$ cat config.mk
export PLATFORM = ihp-sg13g2
export DESIGN_NAME = cdb_arbiter
export DESIGN_NICKNAME = d
export VERILOG_FILES = /design/src/rtl/cdb_arbiter_pkg.sv /design/src/rtl/cdb_port_fifo.sv /design/src/rtl/cdb_arbiter.sv
export SDC_FILE = /design/constraint.sdc
export NUM_CORES = 1
export LEC_CHECK = 0
export BUFFER_PORTS_ARGS = -buffer_cell sg13g2_buf_2
export CELL_PAD_IN_SITES_DETAIL_PLACEMENT = 2
export CELL_PAD_IN_SITES_GLOBAL_PLACEMENT = 2
export CORE_UTILIZATION = 25
export DETAILED_ROUTE_END_ITERATION = 12
export GPL_TIMING_DRIVEN = 1
export HOLD_SLACK_MARGIN = 0.1
export PLACE_DENSITY_LB_ADDON = 0.1
export SYNTH_ARGS = -nofsm -noshare
export SYNTH_HDL_FRONTEND = slang
export SYNTH_SLANG_ARGS = --single-unit
$ cat constraint.sdc
create_clock -name clk -period 4.8 [get_ports clk]
set_input_delay 0.48 -clock clk [delete_from_list [all_inputs] [get_ports clk]]
set_output_delay 0.48 -clock clk [all_outputs]
set_load 0.005 [all_outputs]
$ cat src/rtl/cdb_arbiter_pkg.sv
// Shared constants and helpers for the common-data-bus arbiter slice.
// Port indices name the fixed producer assignment on the CDB.
package cdb_arbiter_pkg;

  localparam int ROB_ID_WIDTH  = 5;
  localparam int CDB_PORT_ALU  = 0;
  localparam int CDB_PORT_LSB  = 1;
  localparam int CDB_NUM_PORTS = 2;

  typedef logic [1:0] fifo_cnt_t;

  localparam fifo_cnt_t FIFO_DEPTH = 2'd2;

  // Modulo-n wrap for an index that is at most 2n-1.
  function automatic int wrap_port(input int idx, input int n);
    return (idx >= n) ? idx - n : idx;
  endfunction

endpackage

$ cat src/rtl/cdb_port_fifo.sv
// Two-entry result buffer for one CDB producer; data visible at head one edge after push.
// Push is ignored when full (no same-cycle bypass); flush empties it and wins over push/pop.
module cdb_port_fifo
  import cdb_arbiter_pkg::*;
#(
  parameter int W = 8
) (
  input  logic         clk,
  input  logic         rst,
  input  logic         i_flush,
  input  logic         i_push,
  input  logic         i_pop,
  input  logic [W-1:0] i_dat,
  output logic [W-1:0] o_dat,
  output fifo_cnt_t    o_count
);

  logic [W-1:0] r_mem [2];
  logic         r_wr_ptr;
  logic         r_rd_ptr;
  fifo_cnt_t    r_count;
  logic         w_do_push;
  logic         w_do_pop;

  assign w_do_push = i_push && (r_count != FIFO_DEPTH) && !i_flush;
  assign w_do_pop  = i_pop && (r_count != '0) && !i_flush;

  always_ff @(posedge clk or posedge rst) begin
    if (rst) begin
      r_wr_ptr <= 1'b0;
      r_rd_ptr <= 1'b0;
      r_count  <= '0;
    end else if (i_flush) begin
      r_wr_ptr <= 1'b0;
      r_rd_ptr <= 1'b0;
      r_count  <= '0;
    end else begin
      if (w_do_push) r_wr_ptr <= ~r_wr_ptr;
      if (w_do_pop)  r_rd_ptr <= ~r_rd_ptr;
      case ({w_do_push, w_do_pop})
        2'b10:   r_count <= r_count + 2'd1;
        2'b01:   r_count <= r_count - 2'd1;
        default: r_count <= r_count;
      endcase
    end
  end

  // Payload storage needs no reset: it is only read while the count is non-zero.
  always_ff @(posedge clk) begin
    if (w_do_push) r_mem[r_wr_ptr] <= i_dat;
  end

  assign o_dat   = r_mem[r_rd_ptr];
  assign o_count = r_count;

endmodule

$ cat src/rtl/cdb_arbiter.sv
// Round-robin drain of per-producer result buffers onto a registered CDB; push-to-broadcast is two edges.
// The CDB never stalls; producers see req_ready low only while their own buffer holds two entries.
module cdb_arbiter
  import cdb_arbiter_pkg::*;
#(
  parameter  int N_REQ  = CDB_NUM_PORTS,
  parameter  int ID_W   = ROB_ID_WIDTH,
  parameter  int DATA_W = 32,
  localparam int SRC_W  = (N_REQ > 1) ? $clog2(N_REQ) : 1
) (
  input  logic                clk,
  input  logic                rst,
  input  logic                flush,
  input  logic [N_REQ-1:0]    req_valid,
  output logic [N_REQ-1:0]    req_ready,
  input  logic [N_REQ*ID_W-1:0]   req_rob_id,
  input  logic [N_REQ*DATA_W-1:0] req_value,
  input  logic [N_REQ*DATA_W-1:0] req_target,
  input  logic [N_REQ-1:0]    req_taken,
  output logic                cdb_valid,
  output logic [ID_W-1:0]     cdb_rob_id,
  output logic [DATA_W-1:0]   cdb_value,
  output logic [DATA_W-1:0]   cdb_target,
  output logic                cdb_taken,
  output logic [SRC_W-1:0]    cdb_src
);

  localparam int PL_W = ID_W + 2 * DATA_W + 1;

  logic [PL_W-1:0]  w_push_dat [N_REQ];
  logic [PL_W-1:0]  w_head     [N_REQ];
  fifo_cnt_t        w_count    [N_REQ];
  logic [N_REQ-1:0] w_cand;
  logic [N_REQ-1:0] w_pop;
  logic             w_any;
  logic [SRC_W-1:0] w_grant;
  logic [SRC_W-1:0] w_idx;
  logic [SRC_W-1:0] w_rr_next;

  logic              r_cdb_valid;
  logic [ID_W-1:0]   r_cdb_rob_id;
  logic [DATA_W-1:0] r_cdb_value;
  logic [DATA_W-1:0] r_cdb_target;
  logic              r_cdb_taken;
  logic [SRC_W-1:0]  r_cdb_src;
  logic [SRC_W-1:0]  r_rr_ptr;

  for (genvar g = 0; g < N_REQ; g++) begin : g_port
    assign w_push_dat[g] = {req_rob_id[g*ID_W +: ID_W], req_value[g*DATA_W +: DATA_W],
                            req_target[g*DATA_W +: DATA_W], req_taken[g]};

    cdb_port_fifo #(.W(PL_W)) u_fifo (
      .clk     (clk),
      .rst     (rst),
      .i_flush (flush),
      .i_push  (req_valid[g]),
      .i_pop   (w_pop[g]),
      .i_dat   (w_push_dat[g]),
      .o_dat   (w_head[g]),
      .o_count (w_count[g])
    );

    assign req_ready[g] = (w_count[g] != FIFO_DEPTH);
    assign w_cand[g]    = (w_count[g] != '0);
    assign w_pop[g]     = w_any && (w_grant == SRC_W'(g));
  end

  // First non-empty port at or above the round-robin pointer, wrapping.
  always_comb begin
    w_any   = 1'b0;
    w_grant = '0;
    w_idx   = '0;
    for (int k = 0; k < N_REQ; k++) begin
      w_idx = SRC_W'(wrap_port(int'(r_rr_ptr) + k, N_REQ));
      if (!w_any && w_cand[w_idx]) begin
        w_any   = 1'b1;
        w_grant = w_idx;
      end
    end
  end

  assign w_rr_next = SRC_W'(wrap_port(int'(w_grant) + 1, N_REQ));

  always_ff @(posedge clk or posedge rst) begin
    if (rst) begin
      r_cdb_valid  <= 1'b0;
      r_cdb_rob_id <= '0;
      r_cdb_value  <= '0;
      r_cdb_target <= '0;
      r_cdb_taken  <= 1'b0;
      r_cdb_src    <= '0;
      r_rr_ptr     <= '0;
    end else if (flush) begin
      r_cdb_valid <= 1'b0;
      r_rr_ptr    <= '0;
    end else if (w_any) begin
      r_cdb_valid <= 1'b1;
      {r_cdb_rob_id, r_cdb_value, r_cdb_target, r_cdb_taken} <= w_head[w_grant];
      r_cdb_src   <= w_grant;
      r_rr_ptr    <= w_rr_next;
    end else begin
      r_cdb_valid <= 1'b0;
    end
  end

  assign cdb_valid  = r_cdb_valid;
  assign cdb_rob_id = r_cdb_rob_id;
  assign cdb_value  = r_cdb_value;
  assign cdb_target = r_cdb_target;
  assign cdb_taken  = r_cdb_taken;
  assign cdb_src    = r_cdb_src;

endmodule

==> results of run 1 <==
per-stage QoR:
| stage | cell area, um2 | cells | utilization | hold slack [ns] | setup WS [ns] |
|---|---|---|---|---|---|
| 6_report | 35800 | 1854 | 0.306 | 0.284 | 2.46 |
| 5_1_grt | 35800 | 1854 | 0.306 | 0.298 | 2.15 |
| 4_1_cts | 35800 | 1854 | 0.306 | 0.286 | 2.34 |
| 3_5_place_dp | 33100 | 1795 | 0.283 | 0.278 | 2.25 |
| 3_3_place_gp | 33100 | 1795 | 0.283 | 0.273 | 2.34 |
| 2_1_floorplan | 31600 | 1535 | - | 0.270 | 2.71 |
cells in the final DEF (no fill, tap or decap), drive strengths merged:
cell	instances
a21oi	63
or2	2
inv	21
a21o	1
and2	1
xor2	4
o21ai	133
nand4	3
nor2b	58
nand3	1
a221oi	2
nand2b	61
mux2	363
nor3	4
nand2	63
dfrbpq	361
and4	1
and3	1
tiehi	280
nor2	7
buf	411
a22oi	12
xnor2	1
sequential cells by signal, indices dropped and copies added (netlist names):
signal                  count
cdb_rob_id                  5
cdb_src                     1
cdb_taken                   1
cdb_target                 32
cdb_valid                   1
cdb_value                  32
g_port.u_fifo.o_count       4
g_port.u_fifo.r_mem       280
g_port.u_fifo.r_rd_ptr      2
g_port.u_fifo.r_wr_ptr      2
r_rr_ptr                    1
final cells by class:
type	count	area, um2	area share
clock inverter	1	5.44	0.000152
clock buffer	58	2630	0.0735
sequential	361	17700	0.494
timing repair buffer	353	2960	0.0827
tie	280	2030	0.0568
inverter	20	114	0.00320
multi-input combinational	781	10300	0.289
synthesized netlist by cell type (all sizes together):
master,instances
and4,1
o21ai,133
nand3,1
and3,1
mux2,363
nor3,4
nand2,63
tiehi,1
a21o,1
a21oi,63
nor2,7
buf,93
nor2b,58
dfrbpq,361
xnor2,1
a22oi,12
inv,20
a221oi,2
nand4,3
and2,1
nand2b,61
or2,2
xor2,4
per-layer routing:
metal,part of all wire,global-route usage,up-vias
Metal1,-,-,5586
Metal2,0.51,0.136,4556
Metal3,0.49,0.107,11
Metal4,0.00090,0,0
Metal5,0,0,-
cells by family (layout without fill, tap and decap cells):
kind of cell	count (synthesis)	after routing	synth area share
AO/OA/AOI/OAI	211	211	0.0659
XOR/XNOR	5	5	0.00245
buffers and inverters	113	432	0.0531
flip-flops	361	361	0.597
multiplexers	363	363	0.222
other	1	280	0.000245
AND/OR/NAND/NOR	202	202	0.0588
power breakdown:
group / switching [mW] / internal [mW] / total (mW)
sequential: 0.327 / 5.30 / 5.63
combinational: 0.856 / 1.02 / 1.88
clock: 0.947 / 1.76 / 2.71
total: 2.13 / 8.08 / 10.2
worst register-to-register path: stages, from the launching register on:
cell and delay (ns):
dfrbpq_1 0.24, nor2_1 0.12, o21ai_1 0.62, buf_1 0.40, buf_1 0.26, buf_1 0.27, mux2_1 0.22, o21ai_1 0.08
worst paths after layout:
| kind | startpoint | endpoint | slack (ns) | cells past startpoint |
|---|---|---|---|---|
| max reg2reg | g_port[0].u_fifo.o_count[1] | cdb_target[10] | 2.46 | 7 |
| min | cdb_target[20] | cdb_target[20] | 0.28 | 2 |
| min reg2reg | cdb_target[20] | cdb_target[20] | 0.28 | 2 |
| max | g_port[0].u_fifo.o_count[1] | cdb_target[10] | 2.46 | 7 |
| min in group asynchronous | rst | cdb_target[6] | 0.55 | 2 |
| max in group asynchronous | rst | cdb_value[14] | 3.19 | 6 |
==> results_dict.tcl, run 1 <==
set metrics [dict create \
    drtAntennaViolNets 0 \
    ys_seq_area_frac 0.597 \
    critPathMaxFanout 8 \
    drv_fanout 0 \
    cts_buffer_depth 3 \
    finClkSkew_ns 0.00912 \
    critPathMaxStageDelay_ns 0.62 \
    core-area_um2 117000 \
    first_pass_iters 4 \
    final-max-slew-violation-count 0 \
    rsz0062_at_grt "no" \
    crit_buf_inv 3 \
    root_buffer "buf_16" \
    crit_slowest_cell "o21ai_1" \
    fin_crit_sh 0.488 \
    initial_core_util 0.253 \
    ir_worst_vdd_v 0.00267 \
    wl_per_cell_um 35.9 \
    worst-setup-path-type "reg -> reg" \
    vias 10153 \
    grt_pass1_wl_mm 97.4 \
    syn_avg_cell_area_um2 23.6 \
    grt_max_degree 9 \
    die_h_um 379 \
    diodes 0 \
    clock_latency_ns 0.29 \
    max_freq_mhz 427 \
    cp-end-kind "flip-flop" \
    wl_mm 66.6 \
    cts.sink_count 361 \
    path_cells "nor2_1 -> o21ai_1 -> buf_1 -> buf_1 -> buf_1 -> mux2_1 -> o21ai_1" \
    setup_viol 0 \
    cts_setup_buffers 0 \
    tap_cells 0 \
    cts-buffers-inserted 55 \
    drt_iter0_markers 245 \
    hpwl_mm 52.8 \
    synth_top_area_share 0.597 \
    num_io_pins 219 \
    p_leak_nw 5250 \
    hold_buffers 0 \
    globalplace.congestion 0.492 \
    synthDistinctLibCells 30 \
    clk_pin_slew_ns 0.02 \
    tns_ns 0 \
    timing.critical_path.arrival_ns 2.49 \
    finalCriticalPeriod_ns 2.34 \
    grt_use_total 0.0604 \
    die_w_um 379 \
    synth.ff_latch_count 361 \
    wl_metal2_mm 34.2 \
    min_path_type "reg -> reg" \
    syn_to_final_growth_pct 20.8 \
    drc 0 \
    crit_top_cell "buf_1" \
    syn-cell-area_um2 29600 \
    power.density_nw_per_um2 286 \
    ctsResizeCount 0 \
    synth_area_leaders "dfrbpq_1 (60%), mux2_1 (22%), o21ai_1 (4.1%)" \
    yosysTopAreaCell "dfrbpq_1" \
    antenna_found_initial 0 \
    drv_cap 0 \
    synthesis.instances 1256 \
    relSlewSlack 0.690 \
    final_net_count 1997 \
    critPathTopFamily "buffers and inverters" \
    overflow 0 \
    finalPower_mw 10.2 \
    htreeDepth 3 \
    first_global_vias 11984 \
    fillers 7870 \
    num_rows 90 \
    synth_warnings 1 \
    vias_per_cell 5.48 \
    dieArea_um2 144000 \
    required_ns 4.95 \
    finalHoldViolCount 0 \
    cts_tree "built" \
    outcome "completed" \
    wl_metal4_um 60 \
    metal3_length_mm 32.4 \
    start_kind "flip-flop" \
    io_buffer_count 218 \
    worstMarginPinSlew_ns 0.778 \
    layout-drive-gt1-share 0.152 \
]
(Power assumes the default switching activity.)
==> inputs of run 2 (changes only) <==
--- a/config.mk
+++ b/config.mk
@@ -5,6 +5,7 @@
 export SDC_FILE = /design/constraint.sdc
 export NUM_CORES = 1
 export LEC_CHECK = 0
+export ABC_AREA = 1
 export BUFFER_PORTS_ARGS = -buffer_cell sg13g2_buf_2
 export CELL_PAD_IN_SITES_DETAIL_PLACEMENT = 2
 export CELL_PAD_IN_SITES_GLOBAL_PLACEMENT = 2
==> constraint.sdc (replaced) <==
create_clock -name clk -period 2.2 [get_ports clk]
set_input_delay 0.22 -clock clk [delete_from_list [all_inputs] [get_ports clk]]
set_output_delay 0.22 -clock clk [all_outputs]
set_load 0.005 [all_outputs]
==> results_dict.tcl, run 2 <==
set metrics [dict create \
    cp-end-kind "flip-flop" \
    finalPower_mw 26.2 \
    worstMarginPinSlew_ns 0.560 \
    relSlewSlack 0.777 \
    synth.ff_latch_count 361 \
    layout-drive-gt1-share 0.124 \
    wl_per_cell_um 30.0 \
    cts_setup_buffers 0 \
    clock_latency_ns 0.29 \
    syn_to_final_growth_pct 27.6 \
    grt_use_total 0.0693 \
    critPathMaxFanout 8 \
    drv_cap 0 \
    root_buffer "buf_16" \
    synthDistinctLibCells 27 \
    wl_mm 77.7 \
    drt_iter0_markers 349 \
    setup_viol 0 \
    vias 13633 \
    finClkSkew_ns 0.00496 \
    drv_fanout 0 \
    die_h_um 381 \
    p_leak_nw 5180 \
    start_kind "flip-flop" \
    antenna_found_initial 0 \
    top_register "g_port.u_fifo.r_mem" \
    core-area_um2 119000 \
    hold_buffers 90 \
    finalCriticalPeriod_ns 1.66 \
    tns_ns 0 \
    largest_reg_flops 280 \
    cts-buffers-inserted 55 \
    layout_setup_ws_ns 0.535 \
    fillers 8357 \
    synth_area_leaders "dfrbpq_1 (59%), o21ai_1 (14%), nand2_1 (7.3%)" \
    finalHoldViolCount 0 \
    rsz0062_at_grt "no" \
    place_ws_ns 0.420 \
    outcome "completed" \
    first_pass_iters 4 \
    worst-setup-path-type "reg -> reg" \
    timing.critical_path.arrival_ns 1.82 \
    grt_pass1_wl_mm 116 \
    final-max-slew-violation-count 0 \
    first_global_vias 15854 \
    drc 0 \
    synth_warnings 1 \
    synthesis.instances 1854 \
    final_net_count 2731 \
    drtAntennaViolNets 0 \
    ys_seq_area_frac 0.589 \
    ctsResizeCount 0 \
    vias_per_cell 5.27 \
    cts_tree "built" \
    die_w_um 381 \
    max_freq_mhz 601 \
    syn-cell-area_um2 30000 \
    final_common_cell "o21ai_1" \
    num_io_pins 219 \
    final_core_util 0.322 \
    htreeDepth 3 \
    yosys-top-cells-count "o21ai_1 (465), dfrbpq_1 (361), nand2_1 (300)" \
    yosysTopAreaCell "dfrbpq_1" \
    num_rows 91 \
    overflow 0 \
    cts.sink_count 361 \
    hpwl_mm 61.0 \
    tap_cells 0 \
    grt_max_degree 9 \
    globalplace.congestion 0.496 \
    synth_flop_cell "dfrbpq_1" \
    synth_top_area_share 0.589 \
    synth.most_common_cell "o21ai_1" \
    dieArea_um2 145000 \
    fin_crit_sh 0.757 \
    syn_avg_cell_area_um2 16.2 \
    power.density_nw_per_um2 683 \
    ir_worst_vdd_v 0.00888 \
    required_ns 2.35 \
    min_path_type "in -> reg" \
    diodes 0 \
    cts_buffer_depth 3 \
    io_buffer_count 218 \
    initial_core_util 0.252 \
    clk_pin_slew_ns 0.03 \
    final_cell_mix "o21ai_1 (465), dfrbpq_1 (361), nand2_1 (300), tiehi (280), nor2_1 (238)" \
]
==> run 2: cell count changes after synthesis, moves of 10 or more <==
| cell | change |
|---|---|
| buf_2 | +10 |
| buf_1 | +14 |
| buf_4 | +25 |
| nor2_1 | +231 |
| nand2b_1 | -45 |
| a21oi_1 | -43 |
| nand2_1 | +237 |
| nand3_1 | +70 |
| mux2_1 | -357 |
| inv_1 | +186 |
| nor2b_1 | -40 |
| buf_8 | -13 |
| o21ai_1 | +332 |
==> run 2: cells by family after synthesis <==
family / share of synthesized area
simple gates: 0.166
compound gates: 0.151
flops: 0.589
buf+inv: 0.0893
mux: 0.00363
xor+xnor: 0.000968
other cells: 0.000242
==> run 2: worst paths after layout <==
path | startpoint | to | slack [ns] | cells past startpoint
min in group asynchronous | rst | cdb_rob_id[3] | 0.45 | 2
max | g_port[0].u_fifo.o_count[0] | g_port[0].u_fifo.r_mem[0][59] | 0.54 | 9
min reg2reg | g_port[0].u_fifo.r_mem[0][29] | g_port[0].u_fifo.r_mem[0][29] | 0.29 | 2
max in group asynchronous | rst | cdb_value[9] | 1.19 | 4
min | req_value[39] | g_port[1].u_fifo.r_mem[1][40] | 0.15 | 3
max reg2reg | g_port[0].u_fifo.o_count[0] | g_port[0].u_fifo.r_mem[0][59] | 0.54 | 9
==> run 2: layout make-up <==
type                       instances  area (um2)  area share
sequential                       361       17700       0.462
multi-input combinational       1157        9630       0.252
timing repair buffer             521        5150       0.134
clock buffer                      58        2630      0.0687
tie                              280        2030      0.0531
inverter                         210        1160      0.0302
clock inverter                     1        5.44    0.000142
==> run 2: worst max-delay path, stage by stage, from the launching register on <==
cell and delay [ns]:
dfrbpq_1 0.23, inv_2 0.05, nand2_1 0.06, nand2_2 0.09, inv_1 0.06, nand3_1 0.42, buf_4 0.22, buf_2 0.13
buf_1 0.16, o21ai_1 0.11
==> run 2: per-stage QoR <==
stage / hold slack [ns] / cell area, um2 / instances
after global routing: 0.105 / 38300 / 2588
after floorplan: 0.265 / 32000 / 2133
after detailed placement: 0.281 / 34200 / 2439
after CTS: 0.100 / 38300 / 2588
after global placement: 0.276 / 34200 / 2439
final: 0.152 / 38300 / 2588
==> run 2: report_power, final <==
part	switching [mW]	internal [mW]
Clock	2.10	3.83
Sequential	1.03	12.9
Combinational	3.89	2.43
Total	7.01	19.1
==> run 2: metal layers <==
metal / GRT usage / routed length [um] / vias up
Metal5: 0 / 0 / -
Metal4: 0 / 225 / 0
Metal3: 0.119 / 36400 / 21
Metal2: 0.161 / 41100 / 6187
Metal1: - / - / 7425
==> inputs of run 3 (changes only) <==
==> constraint.sdc (replaced) <==
create_clock -name clk -period 1.55 [get_ports clk]
set_input_delay 0.155 -clock clk [delete_from_list [all_inputs] [get_ports clk]]
set_output_delay 0.155 -clock clk [all_outputs]
set_load 0.005 [all_outputs]
==> results_dict.tcl, run 3 (synthesis results as in run 2) <==
set metrics [dict create \
    outcome "completed" \
    finalCriticalPeriod_ns 1.45 \
    vias 13821 \
    fin_crit_sh 0.935 \
    die_w_um 381 \
    tap_cells 0 \
    worstMarginPinSlew_ns 0.274 \
    fillers 8276 \
    grt_busiest_layer "Metal2" \
    critPathMaxFanout 8 \
    max_freq_mhz 690 \
    antenna_found_initial 0 \
    top_register "g_port.u_fifo.r_mem" \
    root_buffer "buf_16" \
    critical_path_depth 8 \
    wl_mm 78.3 \
    globalRoutemetal2Util 0.167 \
    drt_iter0_markers 454 \
    drv_cap 0 \
    clk_pin_slew_ns 0.03 \
    initial_core_util 0.252 \
    core-area_um2 119000 \
    min_path_type "in -> reg" \
    p_leak_nw 5140 \
    setup_viol 0 \
    fin_area_um2 39500 \
    cts_buffer_depth 3 \
    io_buffer_count 218 \
    vias_per_cell 5.19 \
    final_common_cell "o21ai_1" \
    diodes 0 \
    start_kind "primary input" \
    final-seq-area_um2 17700 \
    final_net_count 2806 \
    crit_slowest_cell "dlygate4sd3_1" \
    syn_to_final_growth_pct 31.6 \
    die_h_um 381 \
    path_cells "dlygate4sd3_1 -> buf_2 -> inv_4 -> buf_1 -> nand3_1 -> buf_1 -> buf_1 -> o21ai_1" \
    ir_worst_vdd_v 0.0264 \
    r2r_cells 8 \
    clock_latency_ns 0.29 \
    finClkSkew_ns 0.00727 \
    cts-buffers-inserted 55 \
    overflow 0 \
    worst-setup-path-type "in -> reg" \
    grt_pass1_wl_mm 117 \
    required_ns 1.70 \
    use_metal4 0 \
    rsz0062_at_grt "no" \
    hpwl_mm 61.1 \
    drtAntennaViolNets 0 \
    first_global_vias 15897 \
    wl_per_cell_um 29.4 \
    finalHoldViolCount 0 \
    final_core_util 0.332 \
    layout-drive-gt1-share 0.133 \
    critPathMaxStageDelay_ns 0.40 \
    drv_fanout 0 \
    first_pass_iters 4 \
    largest_reg_flops 280 \
    min_path_cells 4 \
    cp-end-kind "flip-flop" \
    place_area_um2 34500 \
    globalplace.congestion 0.495 \
    crit_buf_inv 6 \
    htreeDepth 3 \
    grt_use_total 0.0698 \
    cts_tree "built" \
    use_metal3 0.117 \
    timing.critical_path.arrival_ns 1.60 \
    cts.sink_count 361 \
    num_io_pins 219 \
    final-max-slew-violation-count 0 \
    tns_ns 0 \
    num_rows 91 \
    crit_top_cell "buf_1" \
    multi_input_area_um2 9630 \
    drc 0 \
    grt_max_degree 9 \
    dieArea_um2 145000 \
    final_cell_mix "o21ai_1 (465), dfrbpq_1 (361), nand2_1 (300), tiehi (280), buf_2 (259)" \
    power.density_nw_per_um2 948 \
    critPathTopFamily "buffers and inverters" \
    relSlewSlack 0.891 \
]
==> run 3: changes by cell type in the layout (fill, tap and decap cells not counted) <==
| cell | previous run | this run |
|---|---|---|
| buf_1 | 182 | 174 |
| inv_1 | 206 | 205 |
| buf_2 | 236 | 259 |
| dlygate4sd3_1 | 90 | 141 |
| buf_8 | 3 | 12 |
| inv_2 | 4 | 5 |
==> run 3: stage by stage <==
stage	instances	power (mW)	hold slack (ns)	setup WS [ns]
floorplan	2133	25.1	0.265	0.482
global placement	2460	29.0	0.277	0.0784
detailed placement	2460	29.2	0.279	0.0648
CTS	2660	38.0	0.121	0.0567
global route	2663	39.8	0.141	0.00405
finish	2663	37.4	0.176	0.100
==> run 3: cell type report <==
class                      count  share of cell area
inverter                     210              0.0293
tie                          280              0.0515
clock buffer                  58              0.0666
timing repair buffer         596               0.161
multi-input combinational   1157               0.244
sequential                   361               0.448
clock inverter                 1            0.000138
==> run 3: worst paths after layout <==
kind	from	to	slack, ns
setup / recovery	flush	g_port[0].u_fifo.r_mem[0][55]	0.10
hold / removal	req_valid[0]	g_port[0].u_fifo.r_wr_ptr	0.18
setup reg to reg	g_port[0].u_fifo.o_count[0]	cdb_value[26]	0.17
hold reg to reg	g_port[1].u_fifo.r_mem[0][22]	g_port[1].u_fifo.r_mem[0][22]	0.28
max in group asynchronous	rst	cdb_value[2]	0.77
min in group asynchronous	rst	cdb_value[16]	0.22
==> run 3: layer usage <==
metal / vias up / wire length, um / part of all wire
Metal3: 31 / 35700 / 0.46
Metal1: 7582 / - / -
Metal2: 6208 / 42500 / 0.54
Metal5: - / 0 / 0
Metal4: 0 / 111 / 0.0014
==> run 3: timing repair <==
item | CTS | global route
hold buffers | 141 | 0
setup endpoints to repair | 0 | 21
gates resized for setup | 0 | 1
hold endpoints to repair | 281 | 0
setup buffers | 0 | 3
==> run 3: worst min-delay path: stages <==
cell     delay [ns]
buf_2          0.06
nand2_2        0.07
nand2_1        0.07
o21ai_1        0.07
==> run 3: power by group <==
group | internal (mW) | switching, mW
Sequential | 18.3 | 1.43
Clock | 5.44 | 2.94
Combinational | 3.74 | 5.58
